<file path="src/rtl/keypad_counter_ctrl.sv">
// Up-counter with saturate/wrap at LIMIT, a match decode, and a synchronised,
// edge-detected keypad that clears or loads the count.
module keypad_counter_ctrl #(
    parameter int WIDTH = 3,
    parameter int LIMIT = 7,
    parameter int MATCH = 4,
    parameter int WRAP  = 0,
    parameter int KEYS  = 10
) (
    input  logic                    clk,
    input  logic                    clear,
    input  logic                    enable,
    input  logic [KEYS-1:0]         keypad,
    output logic [WIDTH-1:0]        count,
    output logic                    match,
    output logic                    at_limit,
    output logic                    wrapped,
    output logic                    key_event,
    output logic [$clog2(KEYS)-1:0] key_code
);

    localparam int KW = $clog2(KEYS);
    localparam logic [WIDTH-1:0] LIMIT_V = WIDTH'(LIMIT);
    localparam logic [WIDTH-1:0] MATCH_V = WIDTH'(MATCH);

    logic [KEYS-1:0]  r_s1;
    logic [KEYS-1:0]  r_s2;
    logic [KEYS-1:0]  r_p;
    logic [WIDTH-1:0] r_count;
    logic             r_wrapped;
    logic             r_key_event;
    logic [KW-1:0]    r_key_code;

    logic             w_onehot;
    logic             w_accept;
    logic [KW-1:0]    w_key_idx;
    logic [WIDTH-1:0] w_count_nxt;
    logic             w_wrapped_nxt;
    logic             w_key_event_nxt;
    logic [KW-1:0]    w_key_code_nxt;

    // A press counts only on the first one-hot sample after an all-zero one,
    // so held keys, chords and bounces between codes are all rejected.
    assign w_onehot = (r_s2 != '0) && ((r_s2 & (r_s2 - KEYS'(1))) == '0);
    assign w_accept = w_onehot && (r_p == '0);

    always_comb begin
        w_key_idx = '0;
        for (int k = 0; k < KEYS; k++) begin
            if (r_s2[k]) begin
                w_key_idx = KW'(k);
            end
        end
    end

    always_comb begin
        w_count_nxt     = r_count;
        w_wrapped_nxt   = 1'b0;
        w_key_event_nxt = 1'b0;
        w_key_code_nxt  = r_key_code;
        if (w_accept) begin
            w_key_event_nxt = 1'b1;
            w_key_code_nxt  = w_key_idx;
            // Keys above LIMIT are reported but never stored in the count.
            if (int'(w_key_idx) <= LIMIT) begin
                w_count_nxt = WIDTH'(w_key_idx);
            end
        end else if (enable) begin
            if (r_count < LIMIT_V) begin
                w_count_nxt = r_count + WIDTH'(1);
            end else if (WRAP != 0) begin
                w_count_nxt   = '0;
                w_wrapped_nxt = 1'b1;
            end
        end
    end

    always_ff @(posedge clk or posedge clear) begin
        if (clear) begin
            r_s1        <= '0;
            r_s2        <= '0;
            r_p         <= '0;
            r_count     <= '0;
            r_wrapped   <= 1'b0;
            r_key_event <= 1'b0;
            r_key_code  <= '0;
        end else begin
            r_s1        <= keypad;
            r_s2        <= r_s1;
            r_p         <= r_s2;
            r_count     <= w_count_nxt;
            r_wrapped   <= w_wrapped_nxt;
            r_key_event <= w_key_event_nxt;
            r_key_code  <= w_key_code_nxt;
        end
    end

    assign count     = r_count;
    assign match     = (r_count == MATCH_V);
    assign at_limit  = (r_count == LIMIT_V);
    assign wrapped   = r_wrapped;
    assign key_event = r_key_event;
    assign key_code  = r_key_code;

endmodule

</file>
<file path="config.mk">
export PLATFORM = asap7
export DESIGN_NAME = keypad_counter_ctrl
export DESIGN_NICKNAME = d
export VERILOG_FILES = /design/src/rtl/keypad_counter_ctrl.sv
export SDC_FILE = /design/constraint.sdc
export NUM_CORES = 1
export LEC_CHECK = 0
export BUFFER_PORTS_ARGS = -buffer_cell BUFx4_ASAP7_75t_R
export CAP_MARGIN = 30
export CORE_MARGIN = 1.5
export CORE_UTILIZATION = 45
export CORNER = BC
export CTS_BUF_LIST = BUFx8_ASAP7_75t_R
export DETAILED_ROUTE_END_ITERATION = 16
export PLACE_DENSITY = 0.67
export SYNTH_ARGS = -nofsm -noshare
export SYNTH_HDL_FRONTEND = slang
export SYNTH_SLANG_ARGS = --single-unit
</file>
<file path="constraint.sdc">
# times in ps, capacitances in fF
create_clock -name clk -period 510 [get_ports clk]
set_input_delay 76.5 -clock clk [delete_from_list [all_inputs] [get_ports clk]]
set_output_delay 76.5 -clock clk [all_outputs]
set_load 2 [all_outputs]
</file>
==> metrics, run 1 <==
Final min period=235 ps; Ys Warns=1; initial core utilization=46.9%; Arr. time, crit path=258 ps; routed len/inst=1.37 µm; final net count=207; Critical Setup Path Class=reg2reg; Slew HR=67.9%; first-pass GRT wire length=slightly below 600 µm; # hold bufs at CTS=0; Iter 0 DRT Violations=24; Leakage=0.0122 µW; Reg2Reg Launch Point=r_s2[4]; final setup vio count=0; most frequent cells in the layout=38 x DFFASRHQNx1, 38 x TIEHIx1, 32 x INVx1; CP startpoint kind=flop; CTS Root Cell=BUFx8; ant diodes=0; Core Area=47.0 µm²; Fin Setup TNS=0 ps; largest net degree at the start of global routing=25; antenna-violating nets left=0; DR WL M4=approximately 30 µm; final worst setup slack=about 270 ps; row cnt=25; hold crit path type=reg2reg; mean post-synth cell area=0.171 µm²; Hold Fails Final Rpt=0; worst path required time=532 ps; H-tree levels=2; synth unique cells=28; Layout area overhead=30.0%; DRC Markers=0; Post-Route WL=about 340 µm; worst hold endpoint=r_s2[3]; status=finished clean; max incr delay on CP=55 ps; post-cts sizing count=0; M2 wire length=123 µm; via count=1,333; CP endpoint kind=flop; M3 WL=170 µm; Post-Syn Instances=between 100 and 150; synthesized flop and latch total=38; Final GP Congestion=roughly 0.5; TritonRoute pass-1 iters=2; total CTS buffers=5; Die Width=10.0 µm; # port buffers=22; hold depth=1; Via density=around 5.4; RSZ-0062 raised after global routing=false; Die ar.=100 µm²; PwrDens=8670 nW/µm²; r2r endpoint=count[0]; Die Height=10.0 µm; vias in the first global route=approximately 1,300; Clock Latency Late Sink=37 ps; fmax=4250 MHz; Final period util=between 40% and 50%; Post-CTS Setup Bufs=0; maxcap violations=0; Register-to-Register Path Depth=7; CTS tree=done; Overflow after GRT=0; GRT Overall Usage=4.62%; Synth Cell Area=22.1 µm²; share of cells above drive strength 1=26.2%; CP cell instances=AND4x2 > AO21x1 > AND4x1 > NAND3x1 > INVx2 > AND2x2 > AO221x2; clk buf depth=2; Final Skew=2.42 ps; Tightest Pin Transition=103 ps; final hold slack=29.9 ps; sequential-to-total area share from yosys stat=65.3%; I/O Pins=24; CTS clk-pin slew, worst paths=between 10 and 15 ps; hpwl dp=272 µm; final-layout fill cell count=258; post-placement setup slack=277 ps; r2r setup slk=275 ps; crit path max fanout=11; Slowest-stage cell, CP=DFFASRHQNx1; Slew Limit Fails=0; Worst Hold Launch=r_s1[3]; Max VDD drop=1.69 mV; Sink Count=38
worst max path at each step:
stage | slack, ps | cells past startpoint | startpoint | endpoint
5_1_grt | 269 | 7 | r_s2[4] | count[0]
4_1_cts | 275 | 7 | r_s2[4] | count[0]
2_1_floorplan | 293 | 6 | r_s2[4] | key_code[2]
6_report | 275 | 7 | r_s2[4] | count[0]
3_3_place_gp | 280 | 7 | r_s2[4] | count[0]
3_5_place_dp | 277 | 7 | r_s2[4] | count[0]
stage by stage:
stage          power [µW]  area, µm²  std cells  utilization (%)
2_1_floorplan         137       23.7        166                -
3_3_place_gp          155       27.2        236             57.8
3_5_place_dp          157       27.5        237             58.5
4_1_cts               251       28.7        245             61.0
5_1_grt               257       28.7        245             61.0
6_report              249       28.7        245             61.0
metal layers:
layer  up-vias  GRT usage, %  share of wire, %
M4          17          2.90               9.0
M5           0          1.56               3.3
M2         746          9.14                37
M7           -             0                 0
M6           0             0                 0
M3          60          8.99                51
M1         510             -                 -
final cells by class:
type                       instances  area, µm²  share of cell area [%]
clock inverter                     2      0.146                   0.508
multi-input combinational         54       5.90                    20.6
clock buffer                       6       1.05                    3.66
sequential                        38       14.4                    50.2
inverter                          33       1.46                    5.08
tap                               50       1.46                    5.08
timing repair buffer              23       2.57                    8.94
tie                               39       1.71                    5.95
cells by family after synthesis:
kind of cell / after synthesis / share of synthesized area [%]
buffers and inverters: 35 / 7.60
flip-flops: 38 / 65.3
other: 2 / 0.396
AND/OR/NAND/NOR: 29 / 14.4
AO/OA/AOI/OAI: 25 / 12.4
critical path: cells and delay by family, from the launching register on:
family	cells	cell delay, ps
simple gates	4	111
flops	1	55
compound gates	2	43
buf+inv	1	12
registers in the layout (all words and copies together) (netlist names):
signal     flops
r_s2          10
r_s1          10
key_event      1
key_code       4
r_p           10
count          3
where the power goes:
group,switching (µW),internal [µW],leakage (µW)
Sequential,8.87,95.9,0.00444
Combinational,22.1,27.5,0.00676
Clock,39.1,55.1,0.00101
Total,70.1,179,0.0122
synthesized netlist by cell type (all sizes together):
| cell type | instances | area [µm²] |
|---|---|---|
| DFFASRHQN | 38 | 14.4 |
| INV | 33 | 1.46 |
| AO21 | 12 | 1.09 |
| AND4 | 7 | 0.729 |
| NAND2 | 5 | 0.437 |
| OA211 | 5 | 0.583 |
| AND5 | 4 | 0.642 |
| AND3 | 3 | 0.262 |
| OA21 | 3 | 0.306 |
| OR3 | 3 | 0.277 |
| AND2 | 2 | 0.175 |
| AOI21 | 2 | 0.233 |
| BUF | 2 | 0.219 |
| NAND3 | 2 | 0.321 |
| AO211 | 1 | 0.233 |
| AO221 | 1 | 0.160 |
| AO32 | 1 | 0.117 |
| NOR2 | 1 | 0.0875 |
| NOR3 | 1 | 0.160 |
| OR2 | 1 | 0.0875 |
| TIEHI | 1 | 0.0437 |
| TIELO | 1 | 0.0437 |
No activity file was read; power rests on OpenSTA's default activity.
==> run 2, diff against run 1 <==
==> constraint.sdc (replaced) <==
# times in ps, capacitances in fF
create_clock -name clk -period 240 [get_ports clk]
set_input_delay 36 -clock clk [delete_from_list [all_inputs] [get_ports clk]]
set_output_delay 36 -clock clk [all_outputs]
set_load 2 [all_outputs]
==> metrics, run 2 (same netlist as run 1, synthesis figures left out) <==
ant diodes=0 (unchanged); CTS tree=done; share of cells above drive strength 1=26.0% (-0.13 points); final-layout fill cell count=254 (-1.6%); TritonRoute pass-1 iters=2 (unchanged); antenna-violating nets left=0 (unchanged); hold crit path type=in2reg; Overflow after GRT=0 (unchanged); row cnt=25 (unchanged); hpwl dp=270 µm (-0.81%); # port buffers=22 (unchanged); Layout area overhead=28.8%; DRC Markers=0 (unchanged); status=finished clean; final design utilization=60.5% (-0.56 points); M2 usage in global routing=7.79% (-1.3 points); final setup vio count=0 (unchanged); Buffers & Inverters on Critical Path=1 (unchanged); Final Skew=2.26 ps (-0.161 ps); Leakage=0.0120 µW (-1.8%); CTS Root Cell=BUFx8; initial core utilization=46.9% (unchanged); via count=1,357 (+1.8%); Final GP Congestion=0.492 (-2.1%); Clock Latency Late Sink=37 ps (about the same); CP startpoint kind=flop; Via density=5.52 (+1.4%); CTS clk-pin slew, worst paths=13 ps (about the same); routed len/inst=1.41 µm (+3.2%); vias in the first global route=1,273 (-3.0%); I/O Pins=24 (unchanged); global route hottest layer=M3; CP endpoint kind=flop; maxcap violations=0 (unchanged); Core Area=47.0 µm² (unchanged); clk buf depth=2 (unchanged); first-pass GRT wire length=575 µm (-2.9%); Iter 0 DRT Violations=9 (-63%); Crit path max-delay family=compound AO/OA/AOI/OAI gates; Arr. time, crit path=249 ps (-8 ps); Max VDD drop=3.21 mV (+90%); RSZ-0062 raised after global routing=false; M3 Usage GRT=9.71% (+0.72 points); final net count=208 (+0.48%); M4 GRT Util=2.90% (unchanged); Final min period=227 ps (-8.45 ps); post-cts sizing count=0 (unchanged); fmax=4410 MHz (+3.7%); total CTS buffers=5 (unchanged); Tightest Pin Transition=88.8 ps (-13.9 ps); Final period util=94.5% (+48 points); Post-CTS Setup Bufs=0 (unchanged); PwrDens=18,000 nW/µm² (+110%); most frequent cells in the layout=38 x DFFASRHQNx1, 38 x TIEHIx1, 33 x INVx1; M3 WL=186 µm (+9.4%); crit path max fanout=10 (-1); Slowest-stage cell, CP=DFFASRHQNx1; M2 wire length=113 µm (-8.1%); Critical Setup Path Class=reg2reg; max incr delay on CP=54 ps (about the same); Slew Limit Fails=0 (unchanged); H-tree levels=2 (unchanged); worst path required time=263 ps (-270 ps); # hold bufs at CTS=0 (unchanged); largest net degree at the start of global routing=39 (+56%); Post-Route WL=347 µm (+3.6%); Sink Count=38 (unchanged); CP cell instances=OA211x2 > AO21x1 > AO21x2 > NAND3x1 > BUFx3 > AND4x1 > AO211x2; Die ar.=100 µm² (unchanged); DR WL M4=33 µm (+10%); Placed Cells=238 (+0.42%); Slew HR=72.2% (+4.4 points); Die Width=10.0 µm (unchanged); Die Height=10.0 µm (unchanged); Hold Fails Final Rpt=0 (unchanged); GRT Overall Usage=4.59% (-0.026 points); registers with the most flip-flops=r_p (10), r_s1 (10), r_s2 (10); Fin Setup TNS=0 ps (unchanged); post-route insts no fill=246 (+0.41%)
[run 2: final timing paths]
kind | start | endpoint | slack (ps) | depth (start not counted)
hold reg to reg | r_s1[4] | r_s2[4] | 31 | 1
hold / removal | keypad[5] | r_s1[5] | 3 | 1
setup / recovery | r_s2[5] | count[1] | 13 | 7
min in group asynchronous | clear | r_s1[8] | 28 | 3
setup reg to reg | r_s2[5] | count[1] | 13 | 7
max in group asynchronous | clear | key_code[2] | 186 | 3
[run 2: per-stage QoR]
| stage | setup WS, ps | hold slack, ps | power (µW) | instance area [µm²] |
|---|---|---|---|---|
| 2_1_floorplan | 23.1 | 26.0 | 291 | 23.7 |
| 3_3_place_gp | 20.2 | 30.9 | 328 | 27.4 |
| 3_5_place_dp | 16.4 | 31.1 | 331 | 27.4 |
| 4_1_cts | 14.2 | 2.94 | 515 | 28.4 |
| 5_1_grt | 8.28 | 1.22 | 529 | 28.4 |
| 6_report | 13.2 | 2.69 | 511 | 28.4 |
[run 2: layer usage]
layer	up-vias	part of all wire, %
M6	0	0
M1	512	-
M2	771	33
M7	-	0
M5	0	4.0
M4	18	9.5
M3	56	54
[run 2: where the power goes]
part	internal, µW	leakage, µW	switching, µW
clock network	99.9	0.000892	84.1
registers	204	0.00444	19.0
logic	56.9	0.00666	47.0
[run 2: area by class of cell]
class / count / area (µm²) / share of cell area [%]
clock buffers: 5 / 0.875 / 3.08
clock inverters: 3 / 0.204 / 0.718
inverters: 33 / 1.46 / 5.13
multi-input cells: 54 / 5.90 / 20.8
flip-flops and latches: 38 / 14.4 / 50.7
well taps: 50 / 1.46 / 5.13
tie cells: 39 / 1.71 / 6.00
repair buffers: 24 / 2.42 / 8.51
==> run 3, diff against run 2 <==
--- a/config.mk
+++ b/config.mk
@@ -7,12 +7,14 @@
 export LEC_CHECK = 0
 export BUFFER_PORTS_ARGS = -buffer_cell BUFx4_ASAP7_75t_R
 export CAP_MARGIN = 30
+export CELL_PAD_IN_SITES_DETAIL_PLACEMENT = 0
+export CELL_PAD_IN_SITES_GLOBAL_PLACEMENT = 1
 export CORE_MARGIN = 1.5
 export CORE_UTILIZATION = 45
 export CORNER = BC
 export CTS_BUF_LIST = BUFx8_ASAP7_75t_R
 export DETAILED_ROUTE_END_ITERATION = 16
-export PLACE_DENSITY = 0.67
+export PLACE_DENSITY_LB_ADDON = 0.1
 export SYNTH_ARGS = -nofsm -noshare
 export SYNTH_HDL_FRONTEND = slang
 export SYNTH_SLANG_ARGS = --single-unit
==> metrics, run 3 (same netlist as run 1, synthesis figures left out) <==
Slew HR=70.2% (-2.0 points); most frequent cells in the layout=38 x DFFASRHQNx1, 38 x TIEHIx1, 33 x INVx1; r2r setup slk=14 ps (about the same); via count=1,362 (+0.37%); Post-Route WL=354 µm (+2.0%); Buffers & Inverters on Critical Path=1 (unchanged); M2 wire length=121 µm (+7.1%); r2r endpoint=count[1]; RSZ-0062 raised after global routing=false; Sink Count=38 (unchanged); CTS clk-pin slew, worst paths=12 ps (about the same); maxcap violations=0 (unchanged); post-route insts no fill=245 (-0.41%); worst path required time=262 ps (about the same); Iter 0 DRT Violations=30 (+21); DR WL M4=27 µm (-18%); Slew Limit Fails=0 (unchanged); final net count=208 (unchanged); CP cell instances=OA211x2 > AO21x1 > AO21x2 > NAND3x1 > BUFx3 > AND4x1 > AO211x2; crit path max fanout=10 (unchanged); Hold Fails Final Rpt=0 (unchanged); crit path from=r_s2[4]; Register Area=14.4 µm² (unchanged); Die ar.=100 µm² (unchanged); clk buf depth=2 (unchanged); Multi-input gate area=5.90 µm² (unchanged); Final period util=94.1% (-0.33 points); Placed Area=27.4 µm² (unchanged); # port buffers=22 (unchanged); antenna-violating nets left=0 (unchanged); Reg2Reg Launch Point=r_s2[4]; Placed Cells=238 (unchanged); Final Skew=1.85 ps (-0.406 ps); Post-Layout Inst Area=28.4 µm² (-0.26%); Die Height=10.0 µm (unchanged); Crit path depth=7 (unchanged); Arr. time, crit path=248 ps (about the same); Register-to-Register Path Depth=7 (unchanged); final setup vio count=0 (unchanged); status=finished clean; final-layout fill cell count=273 (+7.5%); share of cells above drive strength 1=25.6% (-0.38 points); Crit path max-delay family=compound AO/OA/AOI/OAI gates; CP endpoint kind=flop; DRC Markers=0 (unchanged); TritonRoute pass-1 iters=3 (+1); final design utilization=60.3% (-0.16 points); ant diodes=0 (unchanged); GRT Overall Usage=4.68% (+0.086 points); first-pass GRT wire length=595 µm (+3.5%); Core Area=47.0 µm² (unchanged); row cnt=25 (unchanged); max incr delay on CP=56 ps (about the same); CTS Root Cell=BUFx8; registers with the most flip-flops=r_p (10), r_s1 (10), r_s2 (10); Fin Setup TNS=0 ps (unchanged); Post-CTS Setup Bufs=0 (unchanged); PwrDens=17,800 nW/µm² (-1.1%); CP endpoint=count[1]; Die Width=10.0 µm (unchanged); Tightest Pin Transition=95.3 ps (+6.43 ps); vias in the first global route=1,353 (+6.3%); Critical Setup Path Class=reg2reg; H-tree levels=2 (unchanged); largest net degree at the start of global routing=39 (unchanged); routed len/inst=1.44 µm (+2.4%); Clock Latency Late Sink=36 ps (about the same); CP startpoint kind=flop; total power=504 µW (-1.4%); post-cts sizing count=0 (unchanged); fmax=4430 MHz (+0.35%); Leakage=0.0119 µW (-0.41%); # hold bufs at CTS=0 (unchanged); I/O Pins=24 (unchanged); hold crit path type=in2reg; Max VDD drop=3.08 mV (-3.9%); Final GP Congestion=0.495 (+0.77%); initial core utilization=46.9% (unchanged); CTS tree=done; Final min period=226 ps (-0.797 ps); M3 WL=191 µm (+2.7%); Via density=5.56 (+0.78%); hpwl dp=280 µm (+3.9%); Overflow after GRT=0 (unchanged); Slowest-stage cell, CP=DFFASRHQNx1; Layout area overhead=28.5%; total CTS buffers=5 (unchanged)
-- run 3: routing by layer --
layer	track usage (%)	share of wire, %	vias up
M3	10.0	54	71
M5	1.73	3.7	0
M1	-	-	511
M2	8.68	34	761
M7	0	0	-
M4	2.20	7.6	19
M6	0	0	0
-- run 3: where the power goes --
group	leakage, µW	switching (µW)	internal [µW]
Clock	0.000843	78.8	97.8
Combinational	0.00666	47.1	56.9
Sequential	0.00444	18.9	204
Total	0.0119	145	359
-- run 3: per-stage QoR --
step	hold WS [ps]	setup WS (ps)
2_1_floorplan	26.0	23.1
3_3_place_gp	30.9	20.1
3_5_place_dp	31.3	17.4
4_1_cts	3.92	13.3
5_1_grt	2.76	5.92
6_report	3.59	14.0
-- run 3: worst min-delay path by stage --
| stage | start | endpoint | slack [ps] | depth (start not counted) |
|---|---|---|---|---|
| 6_report | keypad[3] | r_s1[3] | 4 | 1 |
| 5_1_grt | keypad[4] | r_s1[4] | 3 | 1 |
| 4_1_cts | keypad[8] | r_s1[8] | 4 | 1 |
| 3_5_place_dp | r_s1[1] | r_s2[1] | 31 | 1 |
| 3_3_place_gp | r_s1[6] | r_s2[6] | 31 | 1 |
| 2_1_floorplan | keypad[0] | r_s1[0] | 26 | 0 |
-- run 3: layout make-up --
type                    count  area share [%]
clock inverters             2           0.463
flip-flops and latches     38            50.8
tie cells                  39            6.02
well taps                  50            5.14
multi-input cells          54            20.8
repair buffers             24            8.53
inverters                  33            5.14
clock buffers               5            3.08
